## config.mk

```make
export PLATFORM = ihp-sg13g2
export DESIGN_NAME = swap_pair_loader
export DESIGN_NICKNAME = d
export VERILOG_FILES = /design/src/rtl/swap_pair_pkg.sv /design/src/rtl/swap_decide.sv /design/src/rtl/swap_pair_loader.sv
export SDC_FILE = /design/constraint.sdc
export NUM_CORES = 1
export LEC_CHECK = 0
export BUFFER_PORTS_ARGS = -buffer_cell sg13g2_buf_2
export CELL_PAD_IN_SITES_DETAIL_PLACEMENT = 0
export CELL_PAD_IN_SITES_GLOBAL_PLACEMENT = 1
export CORE_MARGIN = 30
export CORE_UTILIZATION = 40
export CTS_CLUSTER_DIAMETER = 60
export DETAILED_ROUTE_END_ITERATION = 8
export HOLD_SLACK_MARGIN = 0.03
export PLACE_DENSITY = 0.78
export REMOVE_ABC_BUFFERS = 1
export SLEW_MARGIN = 20
export SYNTH_ARGS = -nofsm -noshare
export SYNTH_HDL_FRONTEND = slang
export SYNTH_SLANG_ARGS = --single-unit
```

## constraint.sdc

```tcl
create_clock -name clk -period 2.7 [get_ports clk]
set_input_delay 0.27 -clock clk [delete_from_list [all_inputs] [get_ports clk]]
set_output_delay 0.27 -clock clk [all_outputs]
set_load 0.03 [all_outputs]
```

## src/rtl/swap_pair_pkg.sv

```systemverilog
// ---------------------------------------------------------------------------
// swap_pair_pkg
// Shared types for the swap-pair loader and the compare/swap helpers that
// later sorting-network stages reuse.
//   mode_e  : per-pair swap policy (pass, always swap, sort asc, sort desc)
//   state_e : loader pair-assembly state (empty, one word held, pair ready)
// ---------------------------------------------------------------------------
package swap_pair_pkg;

   typedef enum logic [1:0] {
      MODE_PASS = 2'b00,
      MODE_SWAP = 2'b01,
      MODE_ASC  = 2'b10,
      MODE_DESC = 2'b11
   } mode_e;

   typedef enum logic [1:0] {
      ST_EMPTY = 2'b00,
      ST_HALF  = 2'b01,
      ST_FULL  = 2'b10
   } state_e;

endpackage : swap_pair_pkg

```

## src/rtl/swap_decide.sv

```systemverilog
// ---------------------------------------------------------------------------
// swap_decide
// Combinational swap decision for an ordered word pair (a first, b second).
// Ports:
//   mode : swap policy (mode_e)
//   a    : first word of the pair
//   b    : second word of the pair
//   swap : 1 when the pair should be exchanged; equal words never swap in
//          the sort modes, so sorting stays stable.
// ---------------------------------------------------------------------------
module swap_decide
   import swap_pair_pkg::*;
#(
   parameter int N = 8
) (
   input  mode_e        mode,
   input  logic [N-1:0] a,
   input  logic [N-1:0] b,
   output logic         swap
);

   always_comb begin
      // NOTE: default assignment first so no path leaves swap unassigned
      // (which would infer a latch).
      swap = 1'b0;
      unique case (mode)
         MODE_PASS: swap = 1'b0;
         MODE_SWAP: swap = 1'b1;
         MODE_ASC:  swap = (a > b);
         MODE_DESC: swap = (a < b);
         default:   swap = 1'b0;
      endcase
   end

endmodule : swap_decide

```

## src/rtl/swap_pair_loader.sv

```systemverilog
// ---------------------------------------------------------------------------
// swap_pair_loader
// Upstream feeder for data_swapper: collects a valid/ready word stream into
// ordered pairs, decides per pair whether to swap, and presents registered
// in1/in2/swap_en behind a valid/ready handshake.
//
// Build option: define SWAP_PAIR_FLUSH_EN to let `flush` emit a held lone
// word padded with PAD (pair_pad=1). Without it, flush is ignored and
// pair_pad is tied low.
//
// Ports:
//   clk, rst      : clock (rising edge), asynchronous active-high reset
//   cfg_mode      : swap policy, latched with the first word of each pair
//   s_valid/s_data/s_ready : input word stream
//   flush         : single-cycle request to emit a held lone word
//   pair_valid/pair_ready  : output pair handshake
//   pair_in1/pair_in2      : first/second word, to data_swapper in1/in2
//   pair_swap_en  : to data_swapper swap_en
//   pair_pad      : pair_in2 is filler, not real data
//   pair_cnt      : pairs handed off, wraps
// ---------------------------------------------------------------------------
module swap_pair_loader
   import swap_pair_pkg::*;
#(
   parameter int           N     = 8,
   parameter int           CNT_W = 16,
   parameter logic [N-1:0] PAD   = {N{1'b0}}
) (
   input  logic             clk,
   input  logic             rst,
   input  logic [1:0]       cfg_mode,
   input  logic             s_valid,
   input  logic [N-1:0]     s_data,
   output logic             s_ready,
   input  logic             flush,
   output logic             pair_valid,
   input  logic             pair_ready,
   output logic [N-1:0]     pair_in1,
   output logic [N-1:0]     pair_in2,
   output logic             pair_swap_en,
   output logic             pair_pad,
   output logic [CNT_W-1:0] pair_cnt
);

   state_e state;
   mode_e  mode_q;
   logic   accept;
   logic   swap;

   // A full pair frees its slot in the same cycle it is handed off, which is
   // what sustains one word per cycle.
   assign s_ready = (state != ST_FULL) || pair_ready;
   assign accept  = s_valid && s_ready;

   // Decision compares the held first word against the incoming second word
   // under the mode latched with the first word.
   swap_decide #(.N(N)) u_swap_decide (
      .mode (mode_q),
      .a    (pair_in1),
      .b    (s_data),
      .swap (swap)
   );

`ifdef SWAP_PAIR_FLUSH_EN
   logic pad_q;
   assign pair_pad = pad_q;
`else
   // flush and PAD exist only for interface compatibility in this build.
   logic unused_flush_pad;
   assign unused_flush_pad = ^{flush, PAD};
   assign pair_pad         = 1'b0;
`endif

   // NOTE: sequential state uses non-blocking assignments only, so every
   // register samples pre-edge values regardless of statement order.
   always_ff @(posedge clk or posedge rst) begin
      if (rst) begin
         state        <= ST_EMPTY;
         mode_q       <= MODE_PASS;
         pair_valid   <= 1'b0;
         pair_in1     <= '0;
         pair_in2     <= '0;
         pair_swap_en <= 1'b0;
         pair_cnt     <= '0;
`ifdef SWAP_PAIR_FLUSH_EN
         pad_q        <= 1'b0;
`endif
      end else begin
         unique case (state)
            ST_EMPTY: begin
               if (accept) begin
                  pair_in1 <= s_data;
                  mode_q   <= mode_e'(cfg_mode);
                  state    <= ST_HALF;
               end
            end
            ST_HALF: begin
               if (accept) begin
                  pair_in2     <= s_data;
                  pair_swap_en <= swap;
                  pair_valid   <= 1'b1;
`ifdef SWAP_PAIR_FLUSH_EN
                  pad_q        <= 1'b0;
`endif
                  state        <= ST_FULL;
               end
`ifdef SWAP_PAIR_FLUSH_EN
               else if (flush) begin
                  pair_in2     <= PAD;
                  pair_swap_en <= 1'b0;
                  pad_q        <= 1'b1;
                  pair_valid   <= 1'b1;
                  state        <= ST_FULL;
               end
`endif
            end
            ST_FULL: begin
               // Outputs hold until the downstream takes the pair.
               if (pair_ready) begin
                  pair_valid <= 1'b0;
                  pair_cnt   <= pair_cnt + CNT_W'(1);
                  if (accept) begin
                     pair_in1 <= s_data;
                     mode_q   <= mode_e'(cfg_mode);
                     state    <= ST_HALF;
                  end else begin
                     state    <= ST_EMPTY;
                  end
               end
            end
            default: state <= ST_EMPTY;
         endcase
      end
   end

endmodule : swap_pair_loader

```

# == After elaboration in Yosys (flattened, before gate mapping) ==
# Cells that the tools add are included.
# Widths: inputs -> output; s select.
# word_totals
out_inout_bits,36
in_bits,15
regBits,38
elab_cells,45
# op_classes
addsub,1
magnitude_cmp,2
mux,15
reduce_logical,11
eq_ne,9
# ops
op,count
$add 16x1->16 const B,1
$mux 8,2
$pmux 8 s2,1
$mux 2,5
$gt 8x8->1,1
$lt 8x8->1,1
$ne 2x2->1 const B,4
$eq 2x2->1 const B,3
$pmux 2 s3,1
$reduce_and 2->1,3
$reduce_and 3->1,2
$eq 2x1->1 const B,2
$logic_not 2->1,2
$pmux 1 s4,1
$pmux 2 s2,1
$reduce_bool 2->1,2
$mux 1,3
$pmux 1 s2,1
$logic_and 1x1->1,1
$logic_or 1x1->1,1

# == Longest topological paths before layout ==
# Gate-level depths: netlist of run 1.
# logic_depth
ltp_word,6
ltp_mapped,7
depth_no_buf,6

# == Hierarchy ==
# A second synthesis of run 1 with hierarchy kept.
# unflattened
cells_unflattened,156
area_unflattened_um2,3265.9
# by_module_without_submodules
mod,cells_each,area_each_um2,seq_area_each_um2,n_inst
swap_pair_loader,116,2861.3,1861.6,1
swap_decide,40,404.6,0.0,1

# == Worst setup path before layout of run 1 ==
# No wires, ideal clock.
# synth_path
path_type,register to register
start,register pair_cnt[0]
end,register pair_cnt[15]
synth_period_minus_slack_ps,1315
arrival_ps,1189
path_buffers,0
path_slack_ps,1385
path_stages_with_launch,7
path_cell_list,dfrbpq_1 > and3_1 > and3_2 > and4_1 > and3_2 > nand4_1 > xnor2_1
# synth_via
elab_chain_cells,1
# synth_lines
item,line,source
"start, declared",swap_pair_loader.sv:42,output logic [CNT_W-1:0] pair_cnt
"start signal, assigned",swap_pair_loader.sv:121,pair_cnt <= pair_cnt + CNT_W'(1);
$add 16x1->16,swap_pair_loader.sv:121,
# No other way between the ends.
# A chain may end at the register's enable or synchronous reset.

# == Worst setup path in the final report of run 1 ==
# layout_path
start,register state[1]
end,register pair_cnt[15]
# layout_via
elab_chain_cells,2
# layout_lines
item,line,source
"start, declared",swap_pair_loader.sv:45,state_e state;
"start signal, assigned",swap_pair_loader.sv:78,state <= ST_EMPTY;
"start signal, assigned",swap_pair_loader.sv:94,state <= ST_HALF;
"start signal, assigned",swap_pair_loader.sv:105,state <= ST_FULL;
$eq 2x2->1,swap_pair_loader.sv:89,unique case (state)
$reduce_and 2->1 (no line),-,
# No other way between the ends.

==> flow_summary.ini, run 1 <==
[status]
status = completed

[yosys]
synth_mux_area_share_pct = 9.16
synth_comb_area_leader = simple AND/OR/NAND/NOR gates
synth-warning-count = 1
number_of_synthesized_register_bits = 38
syn-instance-count = 151
synthXorXnorAreaFrac_pct = 10.1
ys_dominant_reg_cell = dfrbpq_1
synth_compound_gate_area_share_pct = 4.92
netlist_area_um2 = 3170
synth-simple-area-share_pct = 14.7
yosys.cell_types.count = 28
ys_seq_area_share_pct = 58.7
syn_avg_cell_area_um2 = 21.0

[layout]
regArea_um2 = 1860
commonest_non_fill_non_tap_cell_in_the_layout = buf_2
multiInputGateArea_um2 = 1230
area.growth.synth_to_final_pct = 18.4
finalNetCount = 228
layout_common_cells = 48 x buf_2, 38 x dfrbpq_1, 17 x xnor2_1, 16 x mux2_1, 12 x nand2_1
layout-drive-gt1-share_pct = 28.2
diodes = 0
filler_cell_count = 444

[placed_design]
post_detailed_placement_half_perimeter_wirelength_mm = 5.05
routabilityCongestion = 0.510
io_buffer_count = 48

[drt]
ant_nets = 0
initialDrtViolationCount = 78
routed_wirelength_mm = 6.20
routed_wire_length_per_instance_um = 29.1
number_of_remaining_drc_errors = 0
route.vias.total = 1250
vias_per_cell = 5.87
drt_pass1_iterations = 4

[power]
intPower_mw = 1.40
power_per_standard_cell_area_nw_per_um2 = 519
netSwitchingFraction_pct = 27.9
vdd_ir_drop_max_mv = 2.65
power_frac_comb_pct = 29.9
clock_power_share_pct = 12.5
p_leak_nw = 266
power.share.sequential_pct = 57.6
power.switching_mw = 0.544

[min_path]
min_from = cfg_mode[1]
hold_path.class = primary input to flip-flop
terminating_pin_of_the_worst_hold_path = mode_q[1]
cells_on_worst_hold_path = 2

[setup_path]
timing.critical_path.to_type = flip-flop
crit_slowest_cell = dfrbpq_1
buf_inv_on_cp = 0
number_of_cell_instances_on_the_worst_register_to_register_path = 6
arrival_ns = 1.46
timing.critical_path.max_delay_family = simple AND/OR/NAND/NOR gates
cp_common_cell = and3_2
max_stage_delay_ns = 0.26
critical_path.reg2reg.startpoint = state[1]
worst_ep_required_time_ns = 2.80
critPathKind = flip-flop to flip-flop
rr_endpoint = pair_cnt[15]
worst-r2r-setup-slack_ns = 1.35
worst_setup_path_start_kind = flip-flop
cp_cell_sequence = and3_1 -> and3_2 -> and4_1 -> and3_2 -> nand4_1 -> xnor2_1
worst-path-max-fanout = 8

[cts]
cts.clk_slew.worst_paths_ns = 0.04
clock_sinks = 38
cts_hold_repair.buffers = 0
tritoncts = built
clockRootBuffer = buf_4
numCtsBuffers = 9
cts-root-to-sink-buffers = 2
cts-htree-levels = 3
clk_latency_ns = 0.22
cts.repair.resized = 0
postCtsSetupRepairBufs = 0

[grt]
maximum_number_of_pins_on_one_net_before_global_route_repair = 9
global_route.usage.total_pct = 3.87
antenna_violations_before_repair = 0
vias_in_the_first_global_route = 1335
global_route_wire_length_before_repair_mm = 9.12
grt_overflow_total = 0

[sta]
final_period_minus_worst_setup_slack_ns = 1.35
unrepaired_setup_endpoints_after_global_routing = false
hold_slack_ns = 0.246
max_fanout_violation_count = 0
fmax_ghz = 0.739
skew_ns = 0.00295
report.final.slew_viol_count = 0
timing.final.crit_share_pct = 50.1
hold_viol = 0
final-setup-viol-count = 0
setup_tns_ns = 0
worst_slew_margin_pct = 80.5
tightest_slew_ns = 0.490

[floorplan]
area_of_the_die_um2 = 22200
core.rowCount = 23
fp.coreArea_um2 = 7680
effective_utilization_at_floorplan_pct = 41.3
floorplan.die.width_um = 149
die_height_um = 149
io_pins = 51
tap_cells = 0

[run]
maxCapViolations = 0
==> per-layer routing <==
layer	GRT usage (%)	vias to the layer above	wire, µm	part of all wire [%]
Metal1	-	665	-	-
Metal5	0	-	0	0
Metal3	5.34	14	2340	38
Metal2	10.8	571	3770	61
Metal4	0	0	79	1.3
==> through the flow <==
stage	power [mW]	area (µm²)	cells	utilization [%]	setup WS [ns]
2_1_floorplan	1.51	3130	148	-	1.39
3_3_place_gp	1.71	3610	202	47.0	1.28
3_5_place_dp	1.73	3610	202	47.0	1.25
4_1_cts	1.97	3750	213	48.9	1.35
5_1_grt	2.04	3750	213	48.9	1.28
6_report	1.95	3750	213	48.9	1.35
==> synthesized netlist by cell type (all sizes together) (2+ instances only) <==
| master | n | area [µm²] |
|---|---|---|
| and3 | 4 | 50.8 |
| o21ai | 9 | 81.6 |
| and4 | 2 | 29.0 |
| nor2b | 5 | 49.0 |
| xnor2 | 17 | 247 |
| a21oi | 4 | 36.3 |
| nand4 | 4 | 43.5 |
| or2 | 3 | 27.2 |
| dfrbpq | 38 | 1860 |
| nand2 | 12 | 87.1 |
| inv | 6 | 32.7 |
| nor4 | 2 | 21.8 |
| mux2 | 16 | 290 |
| buf | 3 | 38.1 |
| nand2b | 10 | 90.7 |
| xor2 | 5 | 72.6 |
| nand3 | 3 | 27.2 |
==> worst reg2reg max path, stage delays in order, from the launching register on <==
cell      delay [ns]
dfrbpq_1        0.26
and3_1          0.16
and3_2          0.17
and4_1          0.21
and3_2          0.19
nand4_1         0.14
xnor2_1         0.11
==> registers in the layout, summed over array words and instances, names as in the netlist <==
name          flops
pair_in1          8
pair_swap_en      1
pair_cnt         16
state             2
mode_q            2
pair_valid        1
pair_in2          8
==> final cells by class <==
class	count	share of cell area (%)
Tie cell	1	0.193
Inverter	6	0.870
Multi-Input combinational cell	103	32.8
Clock buffer	9	3.48
Clock inverter	2	0.290
Timing Repair Buffer	54	12.8
Sequential cell	38	49.6
==> how the worst max path moves through the flow <==
stage | from | endpoint | slack, ns | cells after the start
CTS | state[1] | pair_cnt[15] | 1.35 | 6
global route | state[1] | pair_cnt[15] | 1.28 | 6
detailed placement | pair_ready | pair_cnt[15] | 1.25 | 7
global placement | pair_ready | pair_cnt[15] | 1.28 | 7
floorplan | pair_cnt[0] | pair_cnt[15] | 1.39 | 6
finish | state[1] | pair_cnt[15] | 1.35 | 6
==> power by group through the flow <==
stage / clock network, mW / registers (mW) / logic (mW)
detailed placement: 0 / 1.13 / 0.593
CTS: 0.252 / 1.12 / 0.596
floorplan: 0 / 1.26 / 0.251
global route: 0.271 / 1.14 / 0.630
finish: 0.244 / 1.12 / 0.582
global placement: 0 / 1.12 / 0.587
==> logic make-up (layout without fill, tap and decap cells) <==
family,count (synthesis),after routing
and+or+nand+nor,49,49
other,1,1
DFF,38,38
xor gates and xnor gates,22,22
AOI/OAI and AO/OA,16,16
buffers and inverters,9,71
muxes,16,16
No activity file was read; power rests on OpenSTA's default activity.
==> inputs of run 2 (changes only) <==
--- a/config.mk
+++ b/config.mk
@@ -9,11 +9,11 @@
 export CELL_PAD_IN_SITES_DETAIL_PLACEMENT = 0
 export CELL_PAD_IN_SITES_GLOBAL_PLACEMENT = 1
 export CORE_MARGIN = 30
-export CORE_UTILIZATION = 40
+export CORE_UTILIZATION = 38
 export CTS_CLUSTER_DIAMETER = 60
 export DETAILED_ROUTE_END_ITERATION = 8
 export HOLD_SLACK_MARGIN = 0.03
-export PLACE_DENSITY = 0.78
+export PLACE_DENSITY = 0.77
 export REMOVE_ABC_BUFFERS = 1
 export SLEW_MARGIN = 20
 export SYNTH_ARGS = -nofsm -noshare
==> constraint.sdc (replaced) <==
create_clock -name clk -period 1.1 [get_ports clk]
set_input_delay 0.11 -clock clk [delete_from_list [all_inputs] [get_ports clk]]
set_output_delay 0.11 -clock clk [all_outputs]
set_load 0.03 [all_outputs]
==> run 2 against run 1 <==
  * The flow now finishes with violations (negative setup slack)
  * Global-route usage about the same
  * Sequential power increased by 140%
  * Via count increased by 3.8%
  * First-iteration DRC count decreased by 49%
  * Non-clock buffer count increased by 27
==> flow_summary.ini, run 2 (same netlist as run 1, synthesis figures left out) <==
[min_path]
hold_path.class = primary input to flip-flop
min_from = cfg_mode[0]

[setup_path]
worst_setup_path_startpoint = state[1]
arrival_ns = 1.22
critPathKind = flip-flop to flip-flop
timing.critical_path.to_type = flip-flop
worst_setup_path_start_kind = flip-flop
worst-path-max-fanout = 4
critical_path.reg2reg.startpoint = state[1]
worst_ep_required_time_ns = 1.21

[floorplan]
floorplan.die.width_um = 151
fp.coreArea_um2 = 8230
core.rowCount = 24
tap_cells = 0
area_of_the_die_um2 = 22900
effective_utilization_at_floorplan_pct = 38.5
die_height_um = 151
io_pins = 51

[sta]
skew_ns = 0.00389
report.final.slew_viol_count = 0
fmax_ghz = 0.899
max_fanout_violation_count = 0
worst_slew_margin_pct = 91.3
final_period_minus_worst_setup_slack_ns = 1.11
timing.final.crit_share_pct = 101
hold_viol = 0
final-setup-viol-count = 3
fin_ws_ns = -0.0121
unrepaired_setup_endpoints_after_global_routing = true
hold_slack_ns = 0.0771
tightest_slew_ns = 0.218

[drt]
routed-wl-metal4_um = 68
ant_nets = 0
vias_per_cell = 5.41
routed_wirelength_mm = 6.39
initialDrtViolationCount = 40
routed_wire_length_per_instance_um = 26.6
route.vias.total = 1298
detailed_routing_wirelength_on_metal2_mm = 3.73
route.top_layer_used = Metal4
drt_pass1_iterations = 4
number_of_remaining_drc_errors = 0
wl_metal3_mm = 2.59

[layout]
layout-drive-gt1-share_pct = 30.4
area.growth.synth_to_final_pct = 26.7
reg_top3 = pair_cnt: 16 flops, pair_in1: 8 flops, pair_in2: 8 flops
finish.utilization_pct = 48.8
stdcell_area_um2 = 4020
max_flop_register = pair_cnt
layout_common_cells = 51 x buf_2, 34 x dfrbpq_1, 27 x buf_1, 17 x xnor2_1, 16 x mux2_1
commonest_non_fill_non_tap_cell_in_the_layout = buf_2
diodes = 0
largest_register_ff_count = 16
finalNetCount = 255

[cts]
cts_hold_repair.buffers = 0
numCtsBuffers = 9
cts.clk_slew.worst_paths_ns = 0.04
clk_latency_ns = 0.23
cts-root-to-sink-buffers = 2
clockRootBuffer = buf_4
clock_sinks = 38
cts-htree-levels = 3
tritoncts = built

[grt]
global_route.usage.total_pct = 3.86
maximum_number_of_pins_on_one_net_before_global_route_repair = 9
vias_in_the_first_global_route = 1445
grt_overflow_total = 0
global_route_wire_length_before_repair_mm = 9.53
antenna_violations_before_repair = 0

[placed_design]
post_detailed_placement_half_perimeter_wirelength_mm = 5.03
io_buffer_count = 48
placedInstanceArea_um2 = 3780
routabilityCongestion = 0.499
pre_cts_slack_ns = -0.0747

[power]
power_per_standard_cell_area_nw_per_um2 = 1220
p_leak_nw = 284
vdd_ir_drop_max_mv = 8.46

[run]
maxCapViolations = 0

[status]
failed_checks = negative setup slack
status = finished, violations left
[run 2: cell count changes in the layout (fill, tap and decap cells not counted), moves of 2 or more]
cell / delta
buf_1: +21
dfrbpq_1: -4
dfrbpq_2: +4
buf_2: +3
buf_8: +2
[run 2: area by class of cell]
type / count / area, µm²
multi-input cells: 103 / 1240
inverters: 6 / 32.7
clock buffers: 9 / 131
tie cells: 1 / 7.26
repair buffers: 81 / 720
flip-flops and latches: 38 / 1870
clock inverters: 2 / 10.9
fillers: 494 / 4210
[run 2: per-layer routing]
layer / up-vias / global-route usage, %
Metal3: 11 / 5.80
Metal5: - / 0
Metal4: 0 / 0
Metal1: 725 / -
Metal2: 562 / 10.2
[run 2: stage by stage]
step / TNS [ns] / power [mW] / std cells
2_1_floorplan: -0.752 / 3.70 / 148
3_3_place_gp: -0.0615 / 4.28 / 221
3_5_place_dp: -0.113 / 4.31 / 221
4_1_cts: -0.0550 / 4.93 / 235
5_1_grt: -0.467 / 5.16 / 240
6_report: -0.0279 / 4.90 / 240
[run 2: power breakdown]
group          internal, mW  switching (mW)
combinational         0.712           0.880
sequential             2.51           0.192
clock                 0.305           0.299
total                  3.53            1.37
[run 2: critical path, stage by stage, from the launching register on]
cell,delay [ns]
dfrbpq_1,0.18
and3_1,0.13
and3_2,0.13
buf_1,0.08
buf_8,0.07
and3_2,0.16
nand4_1,0.12
xnor2_1,0.12
[run 2: what timing repair did]
item,in CTS,in global routing
hold endpoints to repair,0,0
setup buffers,3,5
gates cloned,0,0
pin swaps,5,7
gates resized for setup,2,7
endpoints found under the setup margin,5,8
[run 2: path summary, 6_finish.rpt]
| path | endpoint | slack [ns] | depth (start not counted) |
|---|---|---|---|
| hold / removal | mode_q[0] | 0.08 | 2 |
| max in group asynchronous | pair_valid | 0.56 | 3 |
| setup / recovery | pair_cnt[8] | -0.01 | 7 |
| setup reg to reg | pair_cnt[8] | -0.01 | 7 |
| hold reg to reg | pair_cnt[15] | 0.28 | 1 |
| min in group asynchronous | pair_cnt[3] | 0.25 | 2 |
==> inputs of run 3 (changes only) <==
==> constraint.sdc (replaced) <==
create_clock -name clk -period 1.1 [get_ports clk]
set_input_delay 0.055 -clock clk [delete_from_list [all_inputs] [get_ports clk]]
set_output_delay 0.055 -clock clk [all_outputs]
set_load 0.005 [all_outputs]
==> run 3 against run 2 <==
  * The run still ends with negative setup slack unresolved
  * Final cell count up 1.3%
  * Sequential share of layout area down 0.74 points
  * Routed wire length down 1.2%
  * Flip-flop and latch count unchanged
  * Clock skew down 0.00057 ns
  * Maximum frequency down 1.2%
  * Critical path type unchanged
==> flow_summary.ini, run 3 (same netlist as run 1, synthesis figures left out) <==
[power]
power_frac_comb_pct = 27.1
p_leak_nw = 284
netSwitchingFraction_pct = 22.3
power.switching_mw = 1.01
power.share.sequential_pct = 59.4
clock_power_share_pct = 13.5
power_per_standard_cell_area_nw_per_um2 = 1110
intPower_mw = 3.52
vdd_ir_drop_max_mv = 9.03

[cts]
cts-htree-levels = 3
clock_sinks = 38
cts.clk_slew.worst_paths_ns = 0.04
cts-root-to-sink-buffers = 2
clockRootBuffer = buf_4
clk_latency_ns = 0.23
tritoncts = built
numCtsBuffers = 9

[sta]
worst_slew_margin_pct = 91.2
max_fanout_violation_count = 0
skew_ns = 0.00332
final-setup-viol-count = 1
tightest_slew_ns = 0.221
fin_ws_ns = -0.0261
timing.final.crit_share_pct = 102
hold_viol = 0
unrepaired_setup_endpoints_after_global_routing = true
hold_slack_ns = 0.0571
fmax_ghz = 0.888
final_period_minus_worst_setup_slack_ns = 1.13
report.final.slew_viol_count = 0

[layout]
layout_common_cells = 50 x buf_2, 37 x dfrbpq_1, 25 x buf_1, 17 x xnor2_1, 16 x mux2_1
area.growth.synth_to_final_pct = 28.3
finish.utilization_pct = 49.4
largest_register_ff_count = 16
reg_top3 = pair_cnt: 16 flops, pair_in1: 8 flops, pair_in2: 8 flops
finalNetCount = 258
layout-drive-gt1-share_pct = 26.7
diodes = 0
max_flop_register = pair_cnt
commonest_non_fill_non_tap_cell_in_the_layout = buf_2

[grt]
maximum_number_of_pins_on_one_net_before_global_route_repair = 9
antenna_violations_before_repair = 0
vias_in_the_first_global_route = 1396
global_route.usage.total_pct = 3.88
global_route_wire_length_before_repair_mm = 9.52
grt_overflow_total = 0

[floorplan]
floorplan.die.width_um = 151
die_height_um = 151
io_pins = 51
effective_utilization_at_floorplan_pct = 38.5
fp.coreArea_um2 = 8230
area_of_the_die_um2 = 22900
tap_cells = 0
core.rowCount = 24

[setup_path]
timing.critical_path.max_delay_family = simple AND/OR/NAND/NOR gates
worst-path-max-fanout = 5
worst_ep_required_time_ns = 1.21
buf_inv_on_cp = 0
crit_slowest_cell = dfrbpq_1
critPathKind = flip-flop to flip-flop
worst_setup_path_start_kind = flip-flop
cp_cell_sequence = and3_1 -> and3_2 -> and4_1 -> and3_2 -> nand4_1 -> xnor2_1
timing.critical_path.to_type = flip-flop
max_stage_delay_ns = 0.18
cp_common_cell = and3_2
arrival_ns = 1.24

[placed_design]
io_buffer_count = 48
routabilityCongestion = 0.501
post_detailed_placement_half_perimeter_wirelength_mm = 4.94

[drt]
routed_wire_length_per_instance_um = 26.0
ant_nets = 0
initialDrtViolationCount = 44
number_of_remaining_drc_errors = 0
route.vias.total = 1272
drt_pass1_iterations = 4
vias_per_cell = 5.23
routed_wirelength_mm = 6.32

[min_path]
hold_path.class = primary input to flip-flop

[status]
status = finished, violations left
failed_checks = negative setup slack

[run]
maxCapViolations = 0
==> run 3: through the flow <==
step	power [mW]	instances	cell area (µm²)	setup WS [ns]	setup TNS [ns]
6_report	4.53	243	4070	-0.0261	-0.0261
5_1_grt	4.79	243	4070	-0.0966	-0.240
4_1_cts	4.57	237	3970	-0.0418	-0.0418
3_5_place_dp	3.93	219	3740	-0.0846	-0.119
3_3_place_gp	3.91	219	3740	-0.0363	-0.0363
2_1_floorplan	3.34	148	3130	-0.127	-0.301
==> run 3: path summary, 6_finish.rpt <==
path | startpoint | end | slack (ns) | depth (start not counted)
worst max-delay path | pair_cnt[1] | pair_cnt[15] | -0.03 | 6
min in group asynchronous | rst | pair_cnt[5] | 0.14 | 2
worst max register to register | pair_cnt[1] | pair_cnt[15] | -0.03 | 6
worst min-delay path | s_data[7] | pair_in2[7] | 0.06 | 2
max in group asynchronous | rst | pair_cnt[13] | 0.67 | 3
worst min register to register | pair_cnt[14] | pair_cnt[14] | 0.29 | 1
==> run 3: power by group through the flow <==
stage	Clock, mW	Combinational (mW)	Sequential (mW)
2_1_floorplan	0	0.611	2.73
3_3_place_gp	0	1.21	2.70
3_5_place_dp	0	1.22	2.71
4_1_cts	0.634	1.25	2.69
5_1_grt	0.687	1.37	2.73
6_report	0.612	1.23	2.69
==> run 3: routing by layer <==
metal	up-vias	GRT usage [%]	wire [µm]
Metal3	6	5.66	2550
Metal5	-	0	0
Metal1	730	-	-
Metal2	536	10.4	3760
Metal4	0	0	10
==> run 3: worst reg2reg max path: stages (launching register included) <==
cell and delay, ns:
dfrbpq_1 0.18, and3_1 0.13, and3_2 0.14, and4_1 0.15, and3_2 0.18, nand4_1 0.13, xnor2_1 0.12
==> run 3: layout make-up <==
cell class / count / area (µm²)
Fill cell: 476 / 4160
Sequential cell: 38 / 1860
Multi-Input combinational cell: 103 / 1240
Timing Repair Buffer: 84 / 782
Clock buffer: 9 / 131
Inverter: 6 / 32.7
Clock inverter: 2 / 10.9
Tie cell: 1 / 7.26
==> run 3: what timing repair did <==
action                                 CTS  global route
gates resized for setup                  1             2
hold buffers                             4             5
pin swaps                                5             5
setup endpoints to repair                4             8
endpoints found under the hold margin    4             5
setup buffers                            3             1
